===== config.mk =====
export PLATFORM = ihp-sg13g2
export DESIGN_NAME = cam_capture_ctrl
export DESIGN_NICKNAME = d
export VERILOG_FILES = /design/src/rtl/cam_capture_ctrl.sv
export SDC_FILE = /design/constraint.sdc
export NUM_CORES = 1
export LEC_CHECK = 0
export BUFFER_PORTS_ARGS = -buffer_cell sg13g2_buf_2
export CAP_MARGIN = 10
export CORE_MARGIN = 25
export CORE_UTILIZATION = 50
export DETAILED_ROUTE_END_ITERATION = 8
export GPL_ROUTABILITY_DRIVEN = 0
export PLACE_DENSITY_LB_ADDON = 0.1
export RECOVER_POWER = 25
export SETUP_SLACK_MARGIN = 0.02
export SLEW_MARGIN = 30
export SYNTH_ARGS = -nofsm -noshare
export SYNTH_HDL_FRONTEND = slang
export SYNTH_SLANG_ARGS = --single-unit

===== constraint.sdc =====
create_clock -name clk -period 3.1 [get_ports clk]
set_input_delay 0.155 -clock clk [delete_from_list [all_inputs] [get_ports clk]]
set_output_delay 0.155 -clock clk [all_outputs]
set_load 0.1 [all_outputs]

===== src/rtl/cam_capture_ctrl.sv =====
// Camera capture sequencer: frame-aligned RGB565 byte pairing into RGB444
// pixels, written to the DP RAM port on the system clock.
module cam_capture_ctrl #(
    parameter int IMG_W = 160,
    parameter int IMG_H = 120,
    parameter int AW    = 15
) (
    input  logic          clk,
    input  logic          rst,
    input  logic          start,
    input  logic          continuous,
    input  logic          abort,
    input  logic          CAM_PCLK,
    input  logic          CAM_HREF,
    input  logic          CAM_VSYNC,
    input  logic [7:0]    CAM_px_data,
    output logic [AW-1:0] DP_RAM_addr_in,
    output logic [11:0]   DP_RAM_data_in,
    output logic          DP_RAM_regW,
    output logic [2:0]    state,
    output logic          busy,
    output logic          frame_done,
    output logic [AW:0]   pix_count,
    output logic          ovf
);

    localparam logic [AW:0] TOTAL = (AW+1)'(IMG_W * IMG_H);

    typedef enum logic [2:0] {
        IDLE     = 3'd0,
        WAIT_VS  = 3'd1,
        WAIT_ACT = 3'd2,
        BYTE1    = 3'd3,
        BYTE2    = 3'd4,
        DONE     = 3'd5
    } state_t;

    state_t st, st_nx;

    logic [1:0] pclk_s, href_s, vs_s;
    logic [7:0] d_s1, d_s2;
    logic       pclk_d;
    logic       pclk_rise, href, vs;
    logic [6:0] b1;
    logic [AW:0] cnt;
    logic        pix_done;
    logic [11:0] pixel;

    // All camera signals pass through the same two stages so they stay aligned
    always_ff @(posedge clk) begin
        if (rst) begin
            pclk_s <= '0;
            href_s <= '0;
            vs_s   <= '0;
            d_s1   <= '0;
            d_s2   <= '0;
            pclk_d <= 1'b0;
        end else begin
            pclk_s <= {pclk_s[0], CAM_PCLK};
            href_s <= {href_s[0], CAM_HREF};
            vs_s   <= {vs_s[0], CAM_VSYNC};
            d_s1   <= CAM_px_data;
            d_s2   <= d_s1;
            pclk_d <= pclk_s[1];
        end
    end

    assign pclk_rise = pclk_s[1] & ~pclk_d;
    assign href      = href_s[1];
    assign vs        = vs_s[1];

    assign pix_done = (st == BYTE2) & pclk_rise & ~vs & href;
    assign pixel    = {b1, d_s2[7], d_s2[4:1]};

    always_ff @(posedge clk) begin
        if (rst) st <= IDLE;
        else     st <= st_nx;
    end

    always_comb begin
        st_nx = st;
        if (abort) begin
            st_nx = IDLE;
        end else begin
            unique case (st)
                IDLE:     if (start | continuous) st_nx = WAIT_VS;
                WAIT_VS:  if (pclk_rise & vs) st_nx = WAIT_ACT;
                WAIT_ACT: if (pclk_rise & ~vs) st_nx = BYTE1;
                BYTE1: begin
                    if (pclk_rise) begin
                        if (vs)        st_nx = DONE;
                        else if (href) st_nx = BYTE2;
                    end
                end
                BYTE2: begin
                    if (pclk_rise) begin
                        if (vs) st_nx = DONE;
                        else    st_nx = BYTE1;
                    end
                end
                DONE:     st_nx = continuous ? WAIT_ACT : IDLE;
                default:  st_nx = IDLE;
            endcase
        end
    end

    always_ff @(posedge clk) begin
        if (rst) begin
            DP_RAM_regW    <= 1'b0;
            DP_RAM_addr_in <= '0;
            DP_RAM_data_in <= '0;
            cnt            <= '0;
            b1             <= '0;
            pix_count      <= '0;
            ovf            <= 1'b0;
        end else begin
            DP_RAM_regW <= 1'b0;
            if (!abort) begin
                if (st == IDLE && start)
                    ovf <= 1'b0;
                if (st == WAIT_ACT && pclk_rise && !vs)
                    cnt <= '0;
                if (st == BYTE1 && pclk_rise && !vs && href)
                    b1 <= {d_s2[7:4], d_s2[2:0]};
                // A full frame buffer drops pixels rather than wrapping
                if (pix_done) begin
                    if (cnt == TOTAL) begin
                        ovf <= 1'b1;
                    end else begin
                        DP_RAM_regW    <= 1'b1;
                        DP_RAM_addr_in <= cnt[AW-1:0];
                        DP_RAM_data_in <= pixel;
                        cnt            <= cnt + 1'b1;
                    end
                end
                if (st == DONE)
                    pix_count <= cnt;
            end
        end
    end

    assign state      = st;
    assign busy       = (st != IDLE);
    assign frame_done = (st == DONE);

endmodule


# Word-level counts from Yosys, hierarchy flattened
# Cells that the tools add are included.
totals:
  romBits: 0
  mem_count: 0
  output_inout_bits: 50
  in_bits: 16
  ff_bits: 94
  ram_bits: 0
  latchBits: 0
  elab_cells: 71
classes:
  n_lt_le_gt_ge: 0
  n_reduce_logical: 15
  n_shift: 0
  eq_ne: 12
  mul: 0
  bitwise: 12
  n_div: 0
  n_addsub: 1
  muxes: 17
ops:
  columns: ["operator", "n"]
  rows:
  - ["$mux W16", 3]
  - ["$mux W3", 8]
  - ["$pmux W3 S6", 1]
  - ["$add A16 B1 Y16 const B", 1]
  - ["$eq A16 B15 Y1 const B", 1]
  - ["$ne A2 B2 Y1 const B", 5]
  - ["$and A1 B1 Y1", 6]
  - ["$eq A3 B2 Y1 const B", 2]
  - ["$eq A3 B3 Y1 const B", 2]
  - ["$logic_and A1 B1 Y1", 6]
  - ["$reduce_and A6 Y1", 1]
  - ["$not A1 Y1", 5]
  - ["$mux W1", 4]
  - ["$reduce_and A2 Y1", 2]
  - ["$eq A3 B1 Y1 const B", 1]
  - ["$logic_not A3 Y1", 1]
  - ["$ne A3 B3 Y1 const B", 1]
  - ["$reduce_and A3 Y1", 1]
  - ["$reduce_bool A3 Y1", 1]
  - ["$reduce_or A3 Y1", 1]
  - ["$mux W2", 1]
  - ["$reduce_or A2 Y1", 1]
  - ["$logic_not A1 Y1", 1]
  - ["$or A1 B1 Y1", 1]

# Longest topological paths before layout
# Gate-level depths: netlist of the first run.
depth:
  word_depth: 7
  depth_mapped: 8
  ltp_nobuf: 5

# Least setup slack after synthesis of the first run
# Ideal clock, no wire load.
synth_path:
  path_kind: "flip-flop to flip-flop"
  startpoint: "reg st[0] (netlist: state[0])"
  endpoint: "reg pix_count[0]"
  n_path_buf: 2
  setup_ns: 0.126
  arrival_time_ns: 2.041
  required_time_ns: 2.974
  path_stages_with_launch: 8
  path_slack_ns: 0.933
  period_less_slack_ns: 2.167
  cell_sequence: "dfrbpq_1 -> buf_2 -> nand2_1 -> nor2_1 -> nand2_1 -> buf_2 -> nand2_1 -> a21oi_1"
synth_via:
  elab_chain_cells: 2
synth_lines:
  columns: ["element", "line_no", "source"]
  rows:
  - ["start, declared", "38", "state_t st, st_nx;"]
  - ["start signal, assigned", "77", "else st <= st_nx;"]
  - ["$eq A3 B3 Y1", null, null]
  - ["via frame_done", "22", "output logic frame_done,"]
  - ["$reduce_and A2 Y1 (no line)", null, null]
  - ["end signal, assigned", "137", "pix_count <= cnt;"]
  - ["end, declared", "23", "output logic [AW:0] pix_count,"]
# The timed path passes the listed nets, and every way through them passes these cells.
# A chain may end at the register's enable or synchronous reset.

# Final worst setup path of the first run
layout_path:
  startpoint: "reg cnt[2]"
  endpoint: "reg cnt[15]"
layout_via:
  elab_chain_cells: 3
  elab_cells_between_ends: 4
  classes_between: "add/sub (1); eq/ne (1); mux (2)"
layout_lines:
  columns: ["element", "line_no", "source"]
  rows:
  - ["start, declared", "45", "logic [AW:0] cnt;"]
  - ["start signal, assigned", "133", "cnt <= cnt + 1'b1;"]
  - ["$add A16 B1 Y16 / $eq A16 B15 Y1 (equally long branches)", "133, 127", null]
  - ["$mux W16 *", "127", "if (cnt == TOTAL) begin"]
  - ["$mux W16 *", "126", "if (pix_done) begin"]
# Mark *: on every way between the ends. The rest lies on a longest branch, timed or not.

==> flow_summary.rst, run 1 <==
.. list-table::
   :header-rows: 1

   * - Metric
     - Value
   * - CP required
     - 3.31 ns
   * - Avg Inst Size Synth
     - 17.5 um^2
   * - Routed Metal2 length
     - 8090 um
   * - Number of buffers inserted by port buffering
     - 65
   * - DRC marker count from the first detailed-route iteration
     - 180
   * - RSZ-0062 raised after global routing
     - no
   * - Switching pwr
     - 0.358 mW
   * - Global routing usage summed across all routing layers
     - 6.69%
   * - Logic pwr share
     - 3.8%
   * - #FFs+latches synth
     - 94
   * - Sequential area share after synthesis
     - 56.5%
   * - Floorplan die height
     - 178 um
   * - Global-route wire length before repair
     - 24100 um
   * - Total length of routed Metal3 wires
     - 6410 um
   * - CTS Buffer Depth
     - 2
   * - Mux cell area share after synthesis
     - 1.58%
   * - Synthesized-area fraction occupied by and/or/nand/nor cells
     - 22.1%
   * - Number of max-fanout violations in the final report
     - 1
   * - Actual slew at the worst max-slew pin
     - 0.504 ns
   * - Mean routed wirelength per cell
     - 22.7 um
   * - # Taps
     - 0
   * - Portion of the clock cycle consumed by the worst path in the final layout
     - 51.8%
   * - Die Footprint
     - 0.0316 mm^2
   * - Slew headroom
     - 79.9%
   * - Result of the run
     - finished, violations left
   * - Routed wl Metal4
     - 510 um
   * - Drc violations
     - 0
   * - Hold/Removal Path Class
     - input port to flip-flop
   * - Via count of the first global-routing pass
     - 3815
   * - Number of H-tree levels
     - 4
   * - Relative contribution of sequential cells to total power
     - 68.0%
   * - Worst reg2reg path depth
     - 6
   * - Placement Rows
     - 33
   * - DRT Wirelength
     - 15000 um
   * - Clock buffer count from CTS
     - 17
   * - Unique masters post-synth
     - 36
   * - Via density
     - 5.46
   * - Fraction of synthesized cell area taken by the top area cell type
     - 56.5%
   * - Post-synthesis cell count
     - 465
   * - Number of hold-slack violations in the final timing report
     - 0
   * - Top cells by area, synth
     - sg13g2_dfrbpq_1, sg13g2_a21oi_1, sg13g2_nand2_1
   * - Synthesized-area fraction occupied by ao, oa, aoi and oai cells
     - 13.0%
   * - End of the critical path
     - cnt[15]
   * - Category of the worst setup path launch point
     - flip-flop
   * - Max-cap violations
     - 0
   * - PwrDens
     - 249 mW/mm^2
   * - Clock net sink count
     - 94
   * - Final Net Count
     - 676
   * - Fraction of final layout cells with drive strength greater than 1
     - 8.94%
   * - Worst voltage drop across the vdd grid
     - 7140 uV
   * - CTS tree
     - done
   * - Drt first pass iters
     - 4
   * - Core footprint
     - 0.0159 mm^2
   * - Post-route ant nets
     - 0
   * - Number of warnings issued by yosys
     - 1
   * - Relative area change from synthesis to final layout
     - 20.2%
   * - Total standard cell area after synthesis
     - 0.00815 mm^2
   * - Sum of overflow across all layers after global routing
     - 0
   * - Clock tree root buffer cell
     - sg13g2_buf_4
   * - Largest net degree at the start of global routing
     - 17
   * - X dimension of the die
     - 178 um
   * - Vias after detailed routing
     - 3605
   * - Dominant register cell in the synthesized netlist
     - sg13g2_dfrbpq_1
   * - Setup Viol. Count Final
     - 0
   * - Xor and xnor area share after synthesis
     - 0%
   * - Final instance area
     - 0.00979 mm^2
   * - Area after DPL
     - 0.00926 mm^2
   * - Fmax
     - 623 MHz
   * - Top cell type by total area after synthesis
     - sg13g2_dfrbpq_1
   * - Kind of capture point of the worst setup path
     - flip-flop
   * - Violated checks
     - max-fanout violations
   * - Startpoint of the most critical setup path
     - cnt[2]
   * - Period minus WS final
     - 1.61 ns
   * - Register-to-register path setup slack
     - 1.49 ns
   * - Detailed-placement wirelength estimate
     - 11900 um
   * - Boundary pin count
     - 66
   * - Initial Utilization
     - 51.4%
   * - Dominant combinational cell family by area after synthesis
     - simple AND/OR/NAND/NOR gates
   * - Worst-Skew Late Latency
     - 0.34 ns
   * - Data arrival time of the critical path
     - 1.82 ns
   * - Slew Viols, Final
     - 0
   * - Startpoint-to-endpoint class of the critical path
     - flip-flop to flip-flop
   * - Largest fanout on the critical path
     - 8
   * - Internal power
     - 2.08 mW
   * - R2R Path Start
     - cnt[2]
   * - Commonest cells post-synth
     - sg13g2_dfrbpq_1, sg13g2_a21oi_1, sg13g2_nand2_1
   * - Clock share of power
     - 28.2%
   * - Net switching share of the total power
     - 14.7%
   * - Reg-to-Reg End
     - cnt[15]
   * - LEAKAGE
     - 416 nW
   * - Library cell with the highest instance count after synthesis
     - sg13g2_dfrbpq_1
   * - Clock transition at the register clock pins on the worst setup and hold paths after CTS
     - 0.04 ns
   * - Number of antenna violations at the first check in global routing
     - 0
   * - Final TNS setup
     - 0 ns
   * - Post-CTS Repair Setup Buffers
     - 0
   * - Antenna fix cells
     - 0
   * - Setup clock skew after layout
     - 0.0129 ns
layer usage:
layer   share of wire (%)  track usage [%]  vias to the layer above
Metal5                  0                0                        -
Metal3                 43             10.2                       73
Metal4                3.4            0.245                        0
Metal1                  -                -                     1974
Metal2                 54             17.2                     1558
kinds of logic after synthesis:
kind of cell    after synthesis
simple gates                199
compound gates              113
flops                        94
buf+inv                      51
mux                           7
other cells                   1
critical path: stages (launching register included):
cell	delay (ns)
sg13g2_dfrbpq_1	0.20
sg13g2_buf_1	0.15
sg13g2_and4_1	0.22
sg13g2_nand4_1	0.41
sg13g2_nor4_2	0.23
sg13g2_mux2_1	0.20
sg13g2_a21oi_1	0.07
through the flow:
step           power [mW]  setup WS (ns)  util [%]  instances  hold WS (ns)
6_report             2.44           1.49      61.7        660        0.0907
5_1_grt              2.51           1.35      61.7        660        0.0770
4_1_cts              2.46           1.51      62.1        660        0.0784
3_5_place_dp         1.76           1.53      58.4        629         0.248
3_3_place_gp         1.76           1.56      58.4        629         0.247
2_1_floorplan        1.74          0.933         -        558         0.245
sequential cells by signal, indices dropped and copies added, names as in the netlist:
register	flops
d_s1	8
state	3
DP_RAM_addr_in	15
DP_RAM_regW	1
vs_s	2
cnt	16
href_s	2
pix_count	16
b1	7
DP_RAM_data_in	12
pclk_s	2
d_s2	8
pclk_d	1
ovf	1
how the worst min path moves through the flow:
| stage | endpoint | depth (start not counted) | from | slack, ns |
|---|---|---|---|---|
| global placement | pclk_s[1] | 1 | pclk_s[0] | 0.25 |
| global route | pix_count[5] | 4 | abort | 0.08 |
| finish | pix_count[5] | 4 | abort | 0.09 |
| CTS | pix_count[5] | 4 | abort | 0.08 |
| floorplan | d_s1[0] | 1 | CAM_px_data[0] | 0.25 |
| detailed placement | d_s2[0] | 1 | d_s1[0] | 0.25 |
power groups by stage:
stage | combinational, mW | clock (mW) | sequential (mW)
after floorplan | 0.0601 | 0 | 1.68
after global placement | 0.0806 | 0 | 1.68
after detailed placement | 0.0819 | 0 | 1.68
after CTS | 0.0911 | 0.708 | 1.66
after global routing | 0.103 | 0.749 | 1.66
final | 0.0930 | 0.687 | 1.66
cell type report:
type	count	area, um^2
Fill cell	863	6070
Sequential cell	94	4600
Multi-Input combinational cell	319	2990
Timing Repair Buffer	121	1040
Tie cell	94	682
Clock buffer	17	392
Inverter	13	70.8
Clock inverter	2	10.9
cell usage in the layout, fill, tap and decap left out, drive strengths merged, types with 4 or more instances in the layout:
master / count
buf: 126
nand2b: 5
nand2: 64
nand3: 33
dfrbpq: 94
a21oi: 64
or2: 4
and4: 5
nor2: 20
nor2b: 29
a221oi: 5
nor4: 5
inv: 15
mux2: 7
nor3: 14
tiehi: 94
o21ai: 40
nand4: 8
dlygate4sd3: 12
and2: 5
timing repair:
action | 4_1_cts | 5_1_grt
resized for setup | 0 | 0
hold buffers | 12 | 0
hold endpoints to repair | 15 | 0
Power figures use the tool's default switching activity.
==> run 2: changes to the inputs <==
- clock period: 3.1 -> 1.6 ns (I/O delays scaled with it)
==> flow_summary.rst, run 2 (synthesis gave the netlist of run 1 again) <==
.. list-table::
   :header-rows: 1

   * - Metric
     - Value
   * - Violated checks
     - max-fanout violations (unchanged)
   * - Multi-input logic area
     - 0.00300 mm^2 (was 0.00299 mm^2)
   * - Register-to-register path setup slack
     - 0.18 ns (was 1.49 ns)
   * - DRC marker count from the first detailed-route iteration
     - 159 (was 180)
   * - Die Footprint
     - 0.0316 mm^2 (unchanged)
   * - Setup clock skew after layout
     - 0.00752 ns (was 0.0129 ns)
   * - PwrDens
     - 484 mW/mm^2 (was 249 mW/mm^2)
   * - CTS tree
     - done (unchanged)
   * - R2R Path Start
     - cnt[3] (was cnt[2])
   * - # Taps
     - 0 (unchanged)
   * - Data arrival time of the critical path
     - 1.63 ns (was 1.82 ns)
   * - Fmax
     - 703 MHz (was 623 MHz)
   * - Clock transition at the register clock pins on the worst setup and hold paths after CTS
     - 0.04 ns (about the same)
   * - Startpoint-to-endpoint class of the critical path
     - flip-flop to flip-flop (unchanged)
   * - Global-route wire length before repair
     - 24500 um (was 24100 um)
   * - Initial Utilization
     - 51.4% (unchanged)
   * - Slew headroom
     - 82.6% (was 79.9%)
   * - Via count of the first global-routing pass
     - 3773 (was 3815)
   * - Post-route ant nets
     - 0 (unchanged)
   * - Placement Rows
     - 33 (unchanged)
   * - Antenna fix cells
     - 0 (unchanged)
   * - Count of hold buffers inserted by post-cts repair
     - 11 (was 12)
   * - CP required
     - 1.81 ns (was 3.31 ns)
   * - Number of max-fanout violations in the final report
     - 1 (unchanged)
   * - Grt Metal3 use
     - 10.1% (was 10.2%)
   * - Min-Delay Endpoint
     - ovf (was pix_count[5])
   * - Number of hold-slack violations in the final timing report
     - 0 (unchanged)
   * - Portion of the clock cycle consumed by the worst path in the final layout
     - 88.9% (was 51.8%)
   * - Hold/Removal Path Class
     - input port to flip-flop (unchanged)
   * - Via density
     - 5.44 (was 5.46)
   * - Reg-to-Reg End
     - cnt[15] (unchanged)
   * - Filler cell count
     - 854 (was 863)
   * - Mean routed wirelength per cell
     - 22.4 um (was 22.7 um)
   * - Commonest non-fill, non-tap cell in the layout
     - sg13g2_tiehi
   * - Worst voltage drop across the vdd grid
     - 6340 uV (was 7140 uV)
   * - Detailed-placement wirelength estimate
     - 12000 um (was 11900 um)
   * - Post-route total power
     - 4.84 mW (was 2.44 mW)
   * - Drc violations
     - 0 (unchanged)
   * - Clock net sink count
     - 94 (unchanged)
   * - Fraction of final layout cells with drive strength greater than 1
     - 12.6% (was 8.94%)
   * - Actual slew at the worst max-slew pin
     - 0.435 ns (was 0.504 ns)
   * - Largest fanout on the critical path
     - 7 (was 8)
   * - Post-CTS Repair Setup Buffers
     - 0 (unchanged)
   * - Global routing usage summed across all routing layers
     - 6.78% (was 6.69%)
   * - RSZ-0062 raised after global routing
     - no (unchanged)
   * - Clock buffer count from CTS
     - 17 (unchanged)
   * - Highest-count cells in the layout ignoring fill and taps
     - sg13g2_tiehi, sg13g2_dfrbpq_1, sg13g2_buf_1, sg13g2_a21oi_1, sg13g2_nand2_1 (was sg13g2_dfrbpq_1, sg13g2_tiehi, sg13g2_buf_1, sg13g2_a21oi_1, sg13g2_nand2_1)
   * - Startpoint of the most critical setup path
     - cnt[3] (was cnt[2])
   * - Category of the worst setup path launch point
     - flip-flop (unchanged)
   * - Final Net Count
     - 686 (was 676)
   * - Biggest regs
     - cnt (16), pix_count (16), DP_RAM_addr_in (15) (unchanged)
   * - Register area
     - 0.00461 mm^2 (was 0.00460 mm^2)
   * - GRT Metal2 Usage
     - 17.9% (was 17.2%)
   * - Vias after detailed routing
     - 3712 (was 3605)
   * - Number of gates resized after CTS
     - 0 (unchanged)
   * - Max-cap violations
     - 0 (unchanged)
   * - Drt first pass iters
     - 4 (unchanged)
   * - Worst reg2reg path depth
     - 5 (was 6)
   * - Result of the run
     - finished, violations left (unchanged)
   * - Worst-Skew Late Latency
     - 0.34 ns (about the same)
   * - Relative area change from synthesis to final layout
     - 22.8% (was 20.2%)
   * - Number of buffers inserted by port buffering
     - 65 (unchanged)
   * - Floorplan die height
     - 178 um (unchanged)
   * - Clock tree root buffer cell
     - sg13g2_buf_4 (unchanged)
   * - Boundary pin count
     - 66 (unchanged)
   * - Count of cells along the worst hold path
     - 4 (unchanged)
   * - Slew Viols, Final
     - 0 (unchanged)
   * - X dimension of the die
     - 178 um (unchanged)
   * - Core footprint
     - 0.0159 mm^2 (unchanged)
   * - Period minus WS final
     - 1.42 ns (was 1.61 ns)
   * - Hold wc startpoint
     - start (was abort)
   * - Number of H-tree levels
     - 4 (unchanged)
   * - Largest net degree at the start of global routing
     - 17 (unchanged)
   * - Kind of capture point of the worst setup path
     - flip-flop (unchanged)
   * - CTS Buffer Depth
     - 2 (unchanged)
   * - Final TNS setup
     - 0 ns (unchanged)
   * - Metal4 usage
     - 0% (was 0.245%)
   * - DRT Wirelength
     - 15300 um (was 15000 um)
   * - Number of antenna violations at the first check in global routing
     - 0 (unchanged)
   * - Sum of overflow across all layers after global routing
     - 0 (unchanged)
   * - Setup Viol. Count Final
     - 0 (unchanged)
   * - LEAKAGE
     - 409 nW (was 416 nW)
   * - Routing layer with the top usage in global route
     - Metal2 (unchanged)
[run 2: changes by cell type in the layout (fill, tap and decap cells not counted), sizes merged]
cell | previous run | this run
dlygate4sd3 | 12 | 11
buf | 126 | 149
[run 2: how the worst max path moves through the flow]
stage               depth (start not counted)  slack, ns      endpoint
finish                                      5       0.18       cnt[15]
global route                                5       0.10       cnt[15]
CTS                                         5       0.20       cnt[15]
detailed placement                          5       0.21       cnt[15]
global placement                            5       0.29       cnt[14]
floorplan                                   7       0.06  pix_count[0]
[run 2: metal layers]
metal | vias up | wire [um] | part of all wire [%]
Metal1 | 2009 | - | -
Metal2 | 1611 | 8450 | 55
Metal3 | 92 | 6450 | 42
Metal4 | 0 | 407 | 2.7
Metal5 | - | 0 | 0
[run 2: cell type report]
cell class / instances / share of cell area, %
flip-flops and latches: 94 / 46.0
multi-input cells: 319 / 30.0
repair buffers: 131 / 11.6
tie cells: 94 / 6.82
clock buffers: 29 / 4.79
inverters: 13 / 0.707
clock inverters: 2 / 0.109
[run 2: critical path, stage by stage, from the launching register on]
cell and delay (ns):
sg13g2_dfrbpq_1 0.26, sg13g2_and4_1 0.24, sg13g2_nand4_1 0.30, sg13g2_nor4_2 0.24, sg13g2_mux2_1 0.20, sg13g2_a21oi_1 0.07
[run 2: stage by stage]
stage          setup slack, ns  cell area, um^2  utilization [%]  hold WS (ns)  std cells
3_5_place_dp             0.210             9370             59.0         0.234        640
5_1_grt                  0.100            10000             63.1        0.0324        682
3_3_place_gp             0.295             9370             59.0         0.233        640
2_1_floorplan           0.0638             8830                -         0.170        558
4_1_cts                  0.197            10000             63.2        0.0230        682
6_report                 0.178            10000             63.1        0.0371        682
[run 2: power breakdown]
part | total, mW | internal [mW] | switching, mW
Sequential | 3.21 | 3.21 | 0.00821
Clock | 1.45 | 0.842 | 0.606
Combinational | 0.180 | 0.0670 | 0.113
